$ cat config.mk
export PLATFORM = asap7
export DESIGN_NAME = codificador_prioridade_n
export DESIGN_NICKNAME = d
export VERILOG_FILES = /design/src/rtl/codificador_prioridade_n.sv
export SDC_FILE = /design/constraint.sdc
export NUM_CORES = 1
export LEC_CHECK = 0
export ABC_CLOCK_PERIOD_IN_PS = 355
export BUFFER_PORTS_ARGS = -buffer_cell BUFx2_ASAP7_75t_R
export CORE_UTILIZATION = 25
export CORNER = TC
export CTS_CLUSTER_SIZE = 28
export DETAILED_ROUTE_END_ITERATION = 10
export MAX_ROUTING_LAYER = M5
export PLACE_DENSITY = 0.45
export SETUP_SLACK_MARGIN = 40.0
export SYNTH_ARGS = -nofsm -noshare
export SYNTH_HDL_FRONTEND = slang
export SYNTH_SLANG_ARGS = --single-unit
$ cat constraint.sdc
# times in ps, capacitances in fF
create_clock -name clk -period 355 [get_ports clk]
set_clock_uncertainty 20 [all_clocks]
set_input_delay 17.75 -clock clk [delete_from_list [all_inputs] [get_ports clk]]
set_output_delay 17.75 -clock clk [all_outputs]
set_load 0.5 [all_outputs]
$ cat src/rtl/codificador_prioridade_n.sv
// Registered N-channel request encoder: edge-captures req_in into pending
// bits and hands out one index at a time over out_valid/out_ready.
// Ports: clk, rst_n (async, active-low), req_in[N], out_idx[W],
//   out_valid, out_ready, pending[N], lost (one-cycle pulse).
// Option: define CODIF_RR_EN for round-robin selection, else lowest wins.
module codificador_prioridade_n #(
  parameter  int N = 8,
  localparam int W = $clog2(N)
) (
  input  logic         clk,
  input  logic         rst_n,
  input  logic [N-1:0] req_in,
  output logic [W-1:0] out_idx,
  output logic         out_valid,
  input  logic         out_ready,
  output logic [N-1:0] pending,
  output logic         lost
);

  typedef enum logic {
    IDLE,
    PRESENT
  } st_e;

  st_e          st_q;
  logic [N-1:0] req_q;
  logic [N-1:0] pend_q;
  logic [N-1:0] pend_d;
  logic [W-1:0] idx_q;
  logic         lost_q;
  logic         lost_d;

  logic         hs;
  logic [N-1:0] rise;
  logic [N-1:0] clr;
  logic [N-1:0] sel_vec;
  logic [W-1:0] sel_idx;
  logic         sel_any;

`ifdef CODIF_RR_EN
  logic [W-1:0] ptr_q;
  logic [W-1:0] sel_base;
  logic         found;
  int           j;
`endif

  always_comb begin
    hs   = (st_q == PRESENT) && out_ready;
    rise = req_in & ~req_q;
    clr  = '0;
    if (hs) clr[idx_q] = 1'b1;
    pend_d  = (pend_q & ~clr) | rise;
    lost_d  = |(rise & pend_q & ~clr);
    // On a handshake the granted bit is already gone from the search.
    sel_vec = hs ? (pend_q & ~clr) : pend_q;
    sel_any = |sel_vec;
    sel_idx = '0;
`ifdef CODIF_RR_EN
    // Search starts just past the last grant; the grant now being
    // accepted counts as the last one.
    sel_base = hs ? idx_q : ptr_q;
    found    = 1'b0;
    j        = 0;
    for (int k = 1; k <= N; k++) begin
      j = int'(sel_base) + k;
      if (j >= N) j = j - N;
      if (!found && sel_vec[j]) begin
        sel_idx = W'(j);
        found   = 1'b1;
      end
    end
`else
    for (int i = N - 1; i >= 0; i--) begin
      if (sel_vec[i]) sel_idx = W'(i);
    end
`endif
  end

  always_ff @(posedge clk or negedge rst_n) begin
    if (!rst_n) begin
      st_q   <= IDLE;
      req_q  <= '0;
      pend_q <= '0;
      idx_q  <= '0;
      lost_q <= 1'b0;
`ifdef CODIF_RR_EN
      ptr_q  <= '0;
`endif
    end else begin
      req_q  <= req_in;
      pend_q <= pend_d;
      lost_q <= lost_d;
`ifdef CODIF_RR_EN
      if (hs) ptr_q <= idx_q;
`endif
      unique case (st_q)
        IDLE: begin
          if (sel_any) begin
            idx_q <= sel_idx;
            st_q  <= PRESENT;
          end
        end
        PRESENT: begin
          if (hs) begin
            if (sel_any) idx_q <= sel_idx;
            else         st_q  <= IDLE;
          end
        end
        default: st_q <= IDLE;
      endcase
    end
  end

  assign out_idx   = idx_q;
  assign out_valid = (st_q == PRESENT);
  assign pending   = pend_q;
  assign lost      = lost_q;

endmodule

# Word-level counts from Yosys, hierarchy flattened
# Cells that the tools add are included.
op_classes:
  eq_ne: 1
  n_reduce_logical: 4
  n_mux: 18
  order_cmp: 2
  bitwise: 8
ops:
  columns: ["op", "n"]
  rows:
  - ["AND 8 bit", 4]
  - ["2-to-1 mux 3 bit", 10]
  - ["2-to-1 mux 8 bit", 2]
  - ["inverter 8 bit", 2]
  - ["OR reduction 8 bit", 2]
  - ["bitwise OR 8 bit", 1]
  - ["one-hot mux 3 bit (2 select lines)", 1]
  - ["< comparator 3 x 4 -> 1 bit (second input constant)", 1]
  - ["demux 1 bit (select 3 bit)", 1]
  - ["greater-or-equal comparator 3 x 1 -> 1 bit (second input constant)", 1]
  - ["2-to-1 mux 1 bit", 3]
  - ["logical AND 1 bit", 2]
  - ["inequality test 2 x 1 -> 1 bit (second input constant)", 1]
  - ["one-hot mux 1 bit (2 select lines)", 1]
  - ["inverter 1 bit", 1]
totals:
  output_inout_bits: 13
  inputBits: 11
  wordCells: 38
  regBits: 21

# Depth between registers and ports, before layout
# Gate-level depths: netlist of the first run.
logic_depth:
  ltp_word: 19
  mapped_depth: 6
  mapped_depth_nobuf: 6

# Least setup slack after synthesis of the first run
# Ideal clock, no wire load.
synth_timing:
  path_type: "reg-to-reg"
  start: "reg idx_q[0] (netlist: out_idx[0])"
  end: "reg idx_q[0] (netlist: out_idx[0])"
  stages_incl_launch_ff: 7
  slack_ps: 62.1
  setup_ps: 24.1
  t_arrival_ps: 248.8
  synth_period_minus_slack_ps: 292.9
  path_buffers: 0
  required_time_ps: 310.9
  path_cell_list: "DFFASRHQNx1 -> INVx3 -> OR5x1 -> AO22x2 -> OA31x2 -> OR3x1 -> OAI21x1"
synth_between:
  elab_chain_len: 19
  elab_cells_between_ends: 21
  cone_classes: "order compare (2); mux (15); bitwise (2); reduce/logical (2)"
synth_rtl:
  columns: ["element", "line", "source"]
  rows:
  - ["start, declared", "29", "logic [W-1:0] idx_q;"]
  - ["start signal, assigned", "99", "idx_q <= sel_idx;"]
  - ["start signal, assigned", "105", "if (sel_any) idx_q <= sel_idx;"]
  - ["< comparator 3 x 4 -> 1 bit (not written as such) or greater-or-equal comparator 3 x 1 -> 1 bit (tied branches)", "51", "if (hs) clr[idx_q] = 1'b1;"]
  - ["logical AND 1 bit (not written as such)", "51", null]
  - ["2-to-1 mux 1 bit (not written as such)", "51", null]
  - ["demux 1 bit (select 3 bit)", "51", null]
  - ["2-to-1 mux 8 bit", "51", null]
  - ["inverter 8 bit", "55", "sel_vec = hs ? (pend_q & ~clr) : pend_q;"]
  - ["AND 8 bit", "55", null]
  - ["2-to-1 mux 8 bit", "55", null]
  - ["2-to-1 mux 3 bit (8 in series)", "74", "if (sel_vec[i]) sel_idx = W'(i);"]
  - ["2-to-1 mux 3 bit *", "98, 105", null]
  - ["2-to-1 mux 3 bit", "104", "if (hs) begin"]
  - ["one-hot mux 3 bit (2 select lines) *", "96", "unique case (st_q)"]
# Every way passes the cells marked *; elsewhere a longest branch is shown, timed or not. The select of a mux whose other input is x is not followed.
# A chain may end at the register's enable or synchronous reset.

# Worst setup path in the final report of the first run
# Same ends and word-level chain as after synthesis.

==> results, run 1 <==
- The run finished with clean final reports.
- In the layout the commonest cells are BUFx2_ASAP7_75t_R (62), DFFASRHQNx1_ASAP7_75t_R (21), TIEHIx1_ASAP7_75t_R (21), INVx1_ASAP7_75t_R (12), AO21x1_ASAP7_75t_R (11).
- For the final routed database, the setup TNS stands at 0 ps.
- The maximum vdd drop is 1971 uV.
- The number of ports placed on the die boundary is 24.
- For this run, global-route usage on M4 was measured as 0.01307.
- The netlist area before placement is 14.78 sq um.
- The global-route M3 utilization is 0.09239.
- The netlist uses 25 different library cells.
- The first routing iteration left 8 violations.
- The die footprint is between 90 and 100 sq um.
- The path class of the lowest-slack min-delay path is input port to async pin.
- The via count of the first global-routing pass is 1188.
- Setup violations remaining at the end of the flow were counted as 0.
- The number of endpoints with negative hold slack in the final report was 0.
- The H-tree level count is 1.
- The clock root buffer is BUFx2_ASAP7_75t_R.
- For this run, the top clock speed supported by timing is 3242 MHz.
- Headroom to the max-slew limit came out at 0.7043.
- The biggest fanout along the worst timing path is 7.
- The congestion estimate from routability-driven global placement came to 0.5105.
- The HPWL reported at the end of detailed placement is 244.1 um.
- In this run, synthesis produced a sequential element count of 21.
- The antenna diode instance count is 0.
- TritonCTS created 3 clock buffers.
- After detailed routing, the number of vias per cell comes to 5.318.
- Gates resized during post-CTS repair numbered 0.
- The area of the multi-input gates is 6.007 sq um.
- The max-slew violation count is 0.
- For the finished layout, the period the worst path requires is 308.4 ps.
- The via count is 1239.
- STA puts the critical path data arrival time at 323 ps.
- The kind of critical path is flop to flop.
- The count of hold-fix buffers inserted at cts is 36.
- For this run the aggregate overflow at the end of global routing stands at 0.
- The global-route wire length before repair is between 500 and 600 um.
- For this run, the share of the core covered by cells in the final layout is 0.3825.
- Setup repair after global routing left no endpoint under its margin.
- The number of instances in the synthesized netlist is 94.
- The clock-pin slew on the worst setup and hold paths is between 30 and 40 ps.
- The signed area change from the synthesized netlist to the final layout is 48.92%.
- The number of maximum-capacitance constraint violations is 0.
- The later pin in the worst-skew pair is clocked with a latency of just under 50 ps.
- The buffers inserted during post-CTS setup optimization is 0.
- Registers take 7.961 sq um.
- For this configuration, the core starts out at a cell density of 0.2568.
- For the pin with the worst max-slew slack, the measured transition is 94.62 ps.
- The type of destination of the critical path is a flop.
- STA classifies the critical path startpoint as a flop.
- The final antenna-violating net count is 0.
- The reported leakage power is between 10 and 15 nW.
- The most common cell after layout, fill and taps aside is BUFx2_ASAP7_75t_R.
- For the worst setup path, the data required time is 370 ps.
- Power spread over the standard cell area amounts to 9955 nW/um^2.
- Summed over all layers, the routed wires come to 338 um.
- TritonCTS built the clock tree.
- The floorplan step set the die height to 9.690 um.
- The average wire length per cell after detail routing is 1.451 um.
- Buffers placed on the I/O ports in this run total 23.
- The initialized floorplan defines 28 standard-cell rows.
- The number of sinks driven by the clock tree is 21.
- The most used routing layer in global routing is M2.
- In the global route stage, M2 resource usage came out at 0.09414.
- In the finished design, the share of the clock period the worst path needs comes to 0.8688.
- The number of buffers on the longest clock path is 2.
- The share of the yosys chip area belonging to registers is 0.5385.
- Each instance of the synthesized netlist takes up on average 0.1573 sq um.
- The DRC violation count after routing is 0.
- In the final design database the tool counted 189 nets.
- For this run, the total global-route usage over all layers was measured as 0.05887.
- The filler cells instantiated in the layout total 329.
- The floorplan die width is between 9 and 10 um.
- The fraction of final layout cells with drive strength greater than 1 is 0.4689.
- For this run, the number of Yosys warnings is 1.
- The core region is 57.56 sq um.
- Entering global routing, the biggest net connects 22 pins.
- The first-pass iteration count of the detailed router is 2.
==> power by group <==
group / total [mW] / leakage (nW) / internal, mW / switching [mW]
registers: 0.0888 / 3.95 / 0.0771 / 0.0117
clock network: 0.0432 / 0.512 / 0.0205 / 0.0226
logic: 0.0872 / 10.1 / 0.0433 / 0.0439
==> Yosys cell counts <==
master	number	area, sq um
AND2x2_ASAP7_75t_R	5	0.4374
AND3x1_ASAP7_75t_R	2	0.1750
AND4x1_ASAP7_75t_R	3	0.3062
AO21x1_ASAP7_75t_R	11	0.9623
AO22x2_ASAP7_75t_R	1	0.1458
AO32x1_ASAP7_75t_R	1	0.1166
AO33x2_ASAP7_75t_R	4	0.5832
AOI21x1_ASAP7_75t_R	2	0.2333
AOI22x1_ASAP7_75t_R	1	0.1458
DFFASRHQNx1_ASAP7_75t_R	21	7.961
INVx1_ASAP7_75t_R	12	0.5249
INVx2_ASAP7_75t_R	3	0.1750
INVx3_ASAP7_75t_R	1	0.07290
NAND2x1_ASAP7_75t_R	3	0.2624
NOR2x1_ASAP7_75t_R	5	0.4374
OA211x2_ASAP7_75t_R	2	0.2333
OA21x2_ASAP7_75t_R	1	0.1021
OA31x2_ASAP7_75t_R	2	0.4374
OAI21x1_ASAP7_75t_R	2	0.2333
OAI22x1_ASAP7_75t_R	1	0.1458
OR2x2_ASAP7_75t_R	1	0.08748
OR3x1_ASAP7_75t_R	2	0.1750
OR4x1_ASAP7_75t_R	2	0.2041
OR5x1_ASAP7_75t_R	5	0.5832
TIEHIx1_ASAP7_75t_R	1	0.04374
==> routing by layer <==
| metal | wire (um) | share of wire | vias to the layer above |
|---|---|---|---|
| M6 | 0 | 0 | 0 |
| M7 | 0 | 0 | - |
| M2 | 132 | 0.39 | 675 |
| M1 | - | - | 487 |
| M3 | 168 | 0.50 | 59 |
| M5 | 16 | 0.047 | 0 |
| M4 | 21 | 0.062 | 18 |
==> flip-flops by register name, indices dropped and copies added, names as in the netlist <==
signal / flops
lost: 1
out_idx: 3
out_valid: 1
pending: 8
req_q: 8
==> worst max-delay path, stage by stage, from the launching register on <==
cell and delay (ps):
DFFASRHQNx1_ASAP7_75t_R 90, INVx3_ASAP7_75t_R 19, OR5x1_ASAP7_75t_R 58, AO22x2_ASAP7_75t_R 36, OA31x2_ASAP7_75t_R 28, OR3x1_ASAP7_75t_R 34, OAI21x1_ASAP7_75t_R 9
==> cell type report <==
type,instances,share of cell area
Sequential cell,21,0.3616
Multi-Input combinational cell,56,0.2728
Timing Repair Buffer,59,0.1954
Tap cell,56,0.07417
Tie cell,21,0.04172
Inverter,16,0.03510
Clock buffer,4,0.01921
==> stage by stage <==
step                      worst slack [ps]  total power, mW  hold WS (ps)  std cells  cell area (sq um)
after floorplan                      62.08           0.1474        -23.41        114              15.66
after global placement               50.54           0.1727         5.729        193              18.97
after detailed placement             48.11           0.1722         5.725        193              18.97
after CTS                            48.24           0.2216         1.250        233              22.02
after global routing                 40.47           0.2280         2.373        233              22.02
final                                46.57           0.2192         1.358        233              22.02
==> cell families after synthesis <==
family / Yosys count / share of synthesized area
AND/OR/NAND/NOR: 28 / 0.1805
AO/OA/AOI/OAI: 28 / 0.2258
buffers and inverters: 16 / 0.05227
other: 1 / 0.002959
flip-flops: 21 / 0.5385
==> path summary, 6_finish.rpt <==
kind	from	end	slack, ps	cells past startpoint
max	out_idx[0]$_DFFE_PN0P_	out_idx[0]$_DFFE_PN0P_	47	6
min	rst_n	pending[5]$_DFF_PN0_	1	4
max reg2reg	out_idx[0]$_DFFE_PN0P_	out_idx[0]$_DFFE_PN0P_	47	6
min reg2reg	req_q[3]$_DFF_PN0_	pending[3]$_DFF_PN0_	42	1
max in group asynchronous	rst_n	req_q[0]$_DFF_PN0_	285	4
min in group clk	req_in[5]	req_q[5]$_DFF_PN0_	14	5
No activity file was read; power rests on OpenSTA's default activity.
==> run 2, diff against run 1 <==
--- a/config.mk
+++ b/config.mk
@@ -8,11 +8,12 @@
 export ABC_CLOCK_PERIOD_IN_PS = 355
 export BUFFER_PORTS_ARGS = -buffer_cell BUFx2_ASAP7_75t_R
-export CORE_UTILIZATION = 25
+export CORE_UTILIZATION = 30
 export CORNER = TC
 export CTS_CLUSTER_SIZE = 28
 export DETAILED_ROUTE_END_ITERATION = 10
 export MAX_ROUTING_LAYER = M5
-export PLACE_DENSITY = 0.45
+export PLACE_DENSITY = 0.52
 export SETUP_SLACK_MARGIN = 40.0
+export SKIP_CTS_REPAIR_TIMING = 1
 export SYNTH_ARGS = -nofsm -noshare
 export SYNTH_HDL_FRONTEND = slang
==> constraint.sdc (replaced) <==
# times in ps, capacitances in fF
create_clock -name clk -period 355 [get_ports clk]
set_clock_uncertainty 20 [all_clocks]
set_input_delay 35.5 -clock clk [delete_from_list [all_inputs] [get_ports clk]]
set_output_delay 35.5 -clock clk [all_outputs]
set_load 0.5 [all_outputs]
==> run 2 against run 1 <==
  * Highest routed layer unchanged
  * Combinational power is essentially flat
  * Die area shrank 13%
  * Sequential power is essentially flat
  * Worst setup slack gained 2.8 ps
  * Sequential share of layout area grew 1.4 points
  * Count of clock-buffer cells in the layout is the same
  * Hold slack gained 2.7 ps
  * Critical path depth is the same
  * Maximum frequency grew 0.92%
  * Global-route usage grew 0.22 points
  * Sequential cell count is the same
==> results, run 2 (same netlist as run 1, synthesis figures left out) <==
- The antenna diode instance count was 0 (unchanged).
- The part of the power in the clock network came to 0.194 (was 0.197).
- The reported leakage power is 14.03 nW (was 14.59 nW).
- The number of buffer and inverter instances along the worst setup path is 1 (unchanged).
- The global-route wire length before repair is 467 um (was 550 um).
- The most common cell after layout, fill and taps aside was BUFx2_ASAP7_75t_R (unchanged).
- The measured slew at the worst slew-check pin is 92.87 ps (was 94.62 ps).
- The kind of critical path is flop to flop (unchanged).
- The HPWL reported at the end of detailed placement is 235.2 um (was 244.1 um).
- The path class of the lowest-slack min-delay path was input port to async pin (unchanged).
- The worst slew margin relative to its limit is 0.7098 (was 0.7043).
- The minimum clock period after layout came to 305.6 ps (was 308.4 ps).
- The DRC violation total after the first TritonRoute iteration came to 23 (was 8).
- Outcome: finished clean (unchanged).
- The launching element of the worst setup path is out_idx[0]$_DFFE_PN0P_ (unchanged).
- The cell class contributing the biggest share of worst-path delay is simple AND/OR/NAND/NOR gates (unchanged).
- The DRC violation count after routing is 0 (unchanged).
- Cell-by-cell trace of the critical path: INVx3, OR5x1, AO22x2, OA31x2, OR3x1, OAI21x1 (unchanged).
- The H-tree level count is 1 (unchanged).
- The row count is 25 (was 28).
- The clock tree from TritonCTS is done (unchanged).
- The final worst hold slack was 4.030 ps (was 1.358 ps).
- The final antenna-violating net count is 0 (unchanged).
- The design internal power is 0.1413 mW (was 0.1409 mW).
- The setup TNS was 0 ps (unchanged).
- The number of buffers on the longest clock path came to 2 (unchanged).
- The leftover overflow at the end of global routing is 0 (unchanged).
- The number of cells on the critical path came to 6 (unchanged).
- The clock root buffer is BUFx2_ASAP7_75t_R (unchanged).
- Leading cell types in the layout, fill and taps excluded: BUFx2_ASAP7_75t_R (52), DFFASRHQNx1_ASAP7_75t_R (21), TIEHIx1_ASAP7_75t_R (21), INVx1_ASAP7_75t_R (12), AO21x1_ASAP7_75t_R (11) (was BUFx2_ASAP7_75t_R (62), DFFASRHQNx1_ASAP7_75t_R (21), TIEHIx1_ASAP7_75t_R (21), INVx1_ASAP7_75t_R (12), AO21x1_ASAP7_75t_R (11)).
- The core box area was 47.02 sq um (was 57.56 sq um).
- The overall track demand over capacity in global routing came to 0.06109 (was 0.05887).
- The number of endpoints with negative hold slack in the final report is 0 (unchanged).
- The die footprint is 81.36 sq um (was 93.90 sq um).
- The vertical extent of the die is 9.020 um (was 9.690 um).
- The clock latency at the later pin of the worst-skew pair is 48 ps (about the same).
- The endpoint of the worst-slack reg-to-reg timing path is out_idx[0]$_DFFE_PN0P_ (unchanged).
- The effective utilization at floorplan was 0.3144 (was 0.2568).
- The routed length on M4 came to 22 um (was 21 um).
- The worst stage delay on the critical path is 87 ps (was 90 ps).
- The average vias per placed instance was 5.353 (was 5.318).
- The number of buffers added by the clock tree synthesis step is 3 (unchanged).
- The number of sinks driven by the clock tree is 21 (unchanged).
- RSZ-0062 raised after global routing: no (unchanged).
- The beginning of the worst register-to-register path is out_idx[0]$_DFFE_PN0P_ (unchanged).
- The final weighted congestion in routability-driven placement is 0.5594 (was 0.5105).
- The number of fill cells in the layout is 248 (was 329).
- The arrival time of the worst setup path is 318 ps (was 323 ps).
- The clock-pin slew on the worst setup and hold paths is 38 ps (about the same).
- The switching power as a share of total power is 0.3516 (was 0.3569).
- The largest net degree at the start of global routing is 22 (unchanged).
- The highest-delay cell along the critical path is DFFASRHQNx1_ASAP7_75t_R (unchanged).
- The proportion of power drawn by flip-flops and latches is 0.406 (was 0.405).
- The M3 wire length is 147 um (was 168 um).
- The final setup violation count is 0 (unchanged).
- The total power density per cell area came to 10280 nW/um^2 (was 9955 nW/um^2).
- The via count is 1167 (was 1239).
- The total length of routed wires is 314 um (was 338 um).
- The worst setup path endpoint was out_idx[0]$_DFFE_PN0P_ (unchanged).
- The max-slew violation count was 0 (unchanged).
- The critical path launch point type is a flop (unchanged).
- The via count of the first global-routing pass came to 1025 (was 1188).
- The final net count is 180 (was 189).
- The signed area change from the synthesized netlist to the final layout was 43.39% (was 48.92%).
- The critical path required time came to 368 ps (was 370 ps).
- The maximum vdd drop was 1721 uV (was 1971 uV).
- The switching power of the nets was 0.07666 mW (was 0.07822 mW).
- The worst-case reg-to-reg path depth is 6 (unchanged).
- The maximum achievable frequency is 3272 MHz (was 3242 MHz).
- The first-pass iteration count of the detailed router was 4 (was 2).
- The floorplan die width was 9.020 um (was 9.690 um).
- The post-layout total power came to 0.2180 mW (was 0.2192 mW).
- The type of destination of the critical path is a flop (unchanged).
- The post-route M2 wirelength is 132 um (unchanged).
- The part of the total power dissipated in combinational logic is 0.400 (was 0.398).
- The quantity of I/O buffers inserted on ports is 23 (unchanged).
- The number of ports placed on the die boundary is 24 (unchanged).
- The number of maximum-capacitance constraint violations was 0 (unchanged).
- The register-to-register setup slack is 49 ps (was 47 ps).
- The final worst-path cycle share came to 0.8609 (was 0.8688).
- The average wire length per cell after detail routing is 1.440 um (was 1.451 um).
- The biggest fanout along the worst timing path is 6 (was 7).
- The fraction of final layout cells with drive strength greater than 1 is 0.4405 (was 0.4689).
[run 2: worst min path at each step]
stage               startpoint              endpoint  slack [ps]
global placement     req_in[7]    req_q[7]$_DFF_PN0_          23
detailed placement   req_in[3]    req_q[3]$_DFF_PN0_          24
floorplan                rst_n        lost$_DFF_PN0_          -6
global route             rst_n  pending[0]$_DFF_PN0_           5
CTS                  req_in[3]    req_q[3]$_DFF_PN0_         -38
finish                   rst_n  pending[0]$_DFF_PN0_           4
[run 2: tightest hold or removal path, delay by kind of cell]
family	cells	cell delay, ps
buf+inv	3	77
[run 2: power by group through the flow]
stage                     Sequential (mW)  Clock, mW  Combinational, mW
final                              0.0885     0.0422             0.0873
after CTS                          0.0889     0.0434             0.0809
after global placement             0.0910          0             0.0809
after detailed placement           0.0912          0             0.0806
after floorplan                    0.0894          0             0.0580
after global routing               0.0892     0.0446             0.0924
[run 2: metal layers]
metal / part of all wire / vias up / GRT usage
M1: - / 469 / -
M2: 0.42 / 626 / 0.1098
M3: 0.47 / 58 / 0.08628
M4: 0.070 / 14 / 0.01719
M5: 0.035 / 0 / 0.01690
M6: 0 / 0 / -
M7: 0 / - / -
[run 2: cell type report]
cell class | count | area, sq um | area share
multi-input combinational | 56 | 6.007 | 0.2834
timing repair buffer | 50 | 3.660 | 0.1726
clock buffer | 4 | 0.4228 | 0.01994
tap | 50 | 1.458 | 0.06878
sequential | 21 | 7.961 | 0.3755
tie | 21 | 0.9185 | 0.04333
inverter | 16 | 0.7727 | 0.03645
[run 2: metrics by stage]
step / worst slack [ps] / util / std cells / area [sq um]
floorplan: 62.08 / - / 114 / 15.66
global placement: 52.00 / 0.3997 / 187 / 18.79
detailed placement: 47.57 / 0.3997 / 187 / 18.79
CTS: 48.05 / 0.4087 / 191 / 19.22
global route: 41.21 / 0.4509 / 218 / 21.20
finish: 49.40 / 0.4509 / 218 / 21.20
==> run 3, diff against run 2 <==
CTS_BUF_LIST = BUFx16f_ASAP7_75t_R   (was default)
RECOVER_POWER = 25   (was default)
==> run 3 against run 2 <==
  * First-iteration DRC count down 8.7%
  * Die area unchanged
  * Non-clock buffer count down 18
  * Critical endpoint unchanged
  * The flow now finishes with violations (hold timing)
  * Cell count down 8.3%
  * Sequential share of layout area up 1.3 points
  * Hold slack worse by 4.1 ps
  * Sequential power up 2%
==> results, run 3 (same netlist as run 1, synthesis figures left out) <==
- The final antenna-violating net count is 0 (unchanged).
- The type of destination of the critical path is a flop (unchanged).
- The largest net degree at the start of global routing is 22 (unchanged).
- RSZ-0062 raised after global routing: no (unchanged).
- The final worst-path cycle share is 0.8612 (was 0.8609).
- The signed area change from the synthesized netlist to the final layout is 38.46% (was 43.39%).
- The critical path launch point type is a flop (unchanged).
- The final worst hold slack is -0.07252 ps (was 4.030 ps).
- The post-placement worst setup slack is 47.57 ps (unchanged).
- The final net count is 162 (was 180).
- The switching power as a share of total power is 0.3131 (was 0.3516).
- The path class of the lowest-slack min-delay path is input port to flop (was input port to async pin).
- The row count is 25 (unchanged).
- The final weighted congestion in routability-driven placement is 0.5594 (unchanged).
- The number of maximum-capacitance constraint violations is 0 (unchanged).
- The final core utilization is 0.4353 (was 0.4509).
- The core box area is 47.02 sq um (unchanged).
- The final reports fail on hold timing.
- The most common cell after layout, fill and taps aside is BUFx2_ASAP7_75t_R (unchanged).
- The average wire length per cell after detail routing is 1.515 um (was 1.440 um).
- The maximum vdd drop is 2994 uV (was 1721 uV).
- The worst stage delay on the critical path was 81 ps (was 87 ps).
- The part of the power in the clock network came to 0.334 (was 0.194).
- The final non-filler cell area was 20.47 sq um (was 21.20 sq um).
- The H-tree level count was 1 (unchanged).
- The clock-pin slew on the worst setup and hold paths is 11 ps (was 38 ps).
- The effective utilization at floorplan was 0.3144 (unchanged).
- The critical path required time is 353 ps (was 368 ps).
- The final setup violation count is 0 (unchanged).
- The floorplan die width is 9.020 um (unchanged).
- The DRC violation count after routing is 0 (unchanged).
- The minimum clock period after layout was 305.7 ps (was 305.6 ps).
- The HPWL reported at the end of detailed placement is 235.2 um (unchanged).
- The average vias per placed instance was 5.565 (was 5.353).
- Outcome: complete, but fails checks (was finished clean).
- The maximum achievable frequency is 3271 MHz (was 3272 MHz).
- The number of ports placed on the die boundary was 24 (unchanged).
- The overall track demand over capacity in global routing is 0.06109 (unchanged).
- The total placed instance area is 18.79 sq um (unchanged).
- The reported leakage power was 13.83 nW (was 14.03 nW).
- Leading cell types in the layout, fill and taps excluded: BUFx2_ASAP7_75t_R (32), DFFASRHQNx1_ASAP7_75t_R (21), TIEHIx1_ASAP7_75t_R (21), INVx1_ASAP7_75t_R (12), AO21x1_ASAP7_75t_R (11) (was BUFx2_ASAP7_75t_R (52), DFFASRHQNx1_ASAP7_75t_R (21), TIEHIx1_ASAP7_75t_R (21), INVx1_ASAP7_75t_R (12), AO21x1_ASAP7_75t_R (11)).
- The global-route wire length before repair is 469 um (was 467 um).
- The total length of routed wires was 303 um (was 314 um).
- The switching power of the nets was 0.08070 mW (was 0.07666 mW).
- The clock root buffer was BUFx16f_ASAP7_75t_R (was BUFx2_ASAP7_75t_R).
- The part of the total power dissipated in combinational logic is 0.317 (was 0.400).
- The number of endpoints with negative hold slack in the final report is 1 (was 0).
- The fraction of final layout cells with drive strength greater than 1 is 0.3733 (was 0.4405).
- The antenna diode instance count is 0 (unchanged).
- The vertical extent of the die was 9.020 um (unchanged).
- The number of buffer and inverter instances along the worst setup path is 1 (unchanged).
- The setup slack after layout is 49.29 ps (was 49.40 ps).
- The arrival time of the worst setup path came to 304 ps (was 318 ps).
- The highest-delay cell along the critical path is DFFASRHQNx1_ASAP7_75t_R (unchanged).
- The quantity of I/O buffers inserted on ports is 23 (unchanged).
- The die footprint came to 81.36 sq um (unchanged).
- The biggest fanout along the worst timing path came to 7 (was 6).
- The number of buffers on the longest clock path is 2 (unchanged).
- The proportion of power drawn by flip-flops and latches came to 0.349 (was 0.406).
- The design internal power is 0.1771 mW (was 0.1413 mW).
- Cell-by-cell trace of the critical path: INVx3, OR5x1, AO22x2, OA31x2, OR3x1, OAI21x1 (unchanged).
- The via count of the first global-routing pass is 1026 (was 1025).
- The cell class contributing the biggest share of worst-path delay is simple AND/OR/NAND/NOR gates (unchanged).
- The number of buffers added by the clock tree synthesis step is 3 (unchanged).
- The leftover overflow at the end of global routing is 0 (unchanged).
- The first-pass iteration count of the detailed router came to 2 (was 4).
- The clock latency at the later pin of the worst-skew pair is 37 ps (was 48 ps).
- The worst slew margin relative to its limit is 0.7021 (was 0.7098).
- The kind of critical path is flop to flop (unchanged).
- The clock tree from TritonCTS is done (unchanged).
- The measured slew at the worst slew-check pin is 95.34 ps (was 92.87 ps).
- The max-slew violation count was 0 (unchanged).
- The via count came to 1113 (was 1167).
- The number of sinks driven by the clock tree is 21 (unchanged).
- The DRC violation total after the first TritonRoute iteration is 21 (was 23).
- The setup TNS came to 0 ps (unchanged).
- The total power density per cell area is 12590 nW/um^2 (was 10280 nW/um^2).
run 3: final timing paths:
| check | slack [ps] | end | from | depth (start not counted) |
|---|---|---|---|---|
| max reg2reg | 49 | out_idx[0]$_DFFE_PN0P_ | out_idx[0]$_DFFE_PN0P_ | 6 |
| min reg2reg | 45 | pending[7]$_DFF_PN0_ | req_q[7]$_DFF_PN0_ | 1 |
| max | 49 | out_idx[0]$_DFFE_PN0P_ | out_idx[0]$_DFFE_PN0P_ | 6 |
| max in group asynchronous | 286 | req_q[3]$_DFF_PN0_ | rst_n | 2 |
| min | -0.07 | req_q[3]$_DFF_PN0_ | req_in[3] | 2 |
| min in group asynchronous | 8 | out_idx[0]$_DFFE_PN0P_ | rst_n | 2 |
run 3: final cells by class:
| type | instances | area (sq um) |
|---|---|---|
| well taps | 50 | 1.458 |
| inverters | 16 | 0.7727 |
| flip-flops and latches | 21 | 7.961 |
| tie cells | 21 | 0.9185 |
| clock inverters | 1 | 0.05832 |
| multi-input cells | 56 | 6.007 |
| clock buffers | 3 | 0.9623 |
| repair buffers | 32 | 2.333 |
| fillers | 245 | 26.55 |
run 3: power by group through the flow:
stage | sequential [mW] | combinational, mW | clock [mW]
after CTS | 0.0901 | 0.0809 | 0.0872
after global routing | 0.0907 | 0.0865 | 0.0890
final | 0.0900 | 0.0816 | 0.0861
after floorplan | 0.0894 | 0.0580 | 0
after detailed placement | 0.0912 | 0.0806 | 0
after global placement | 0.0910 | 0.0809 | 0
run 3: per-layer routing:
metal / vias to the layer above / global-route usage / wire length (um)
M1: 433 / - / -
M2: 600 / 0.1089 / 123
M6: 0 / - / 0
M5: 0 / 0.01363 / 11
M7: - / - / 0
M4: 14 / 0.01927 / 30
M3: 66 / 0.08788 / 137
run 3: metrics by stage:
stage | cells | power, mW
after global placement | 187 | 0.1719
final | 200 | 0.2578
after CTS | 191 | 0.2582
after detailed placement | 187 | 0.1718
after global routing | 200 | 0.2663
after floorplan | 114 | 0.1474
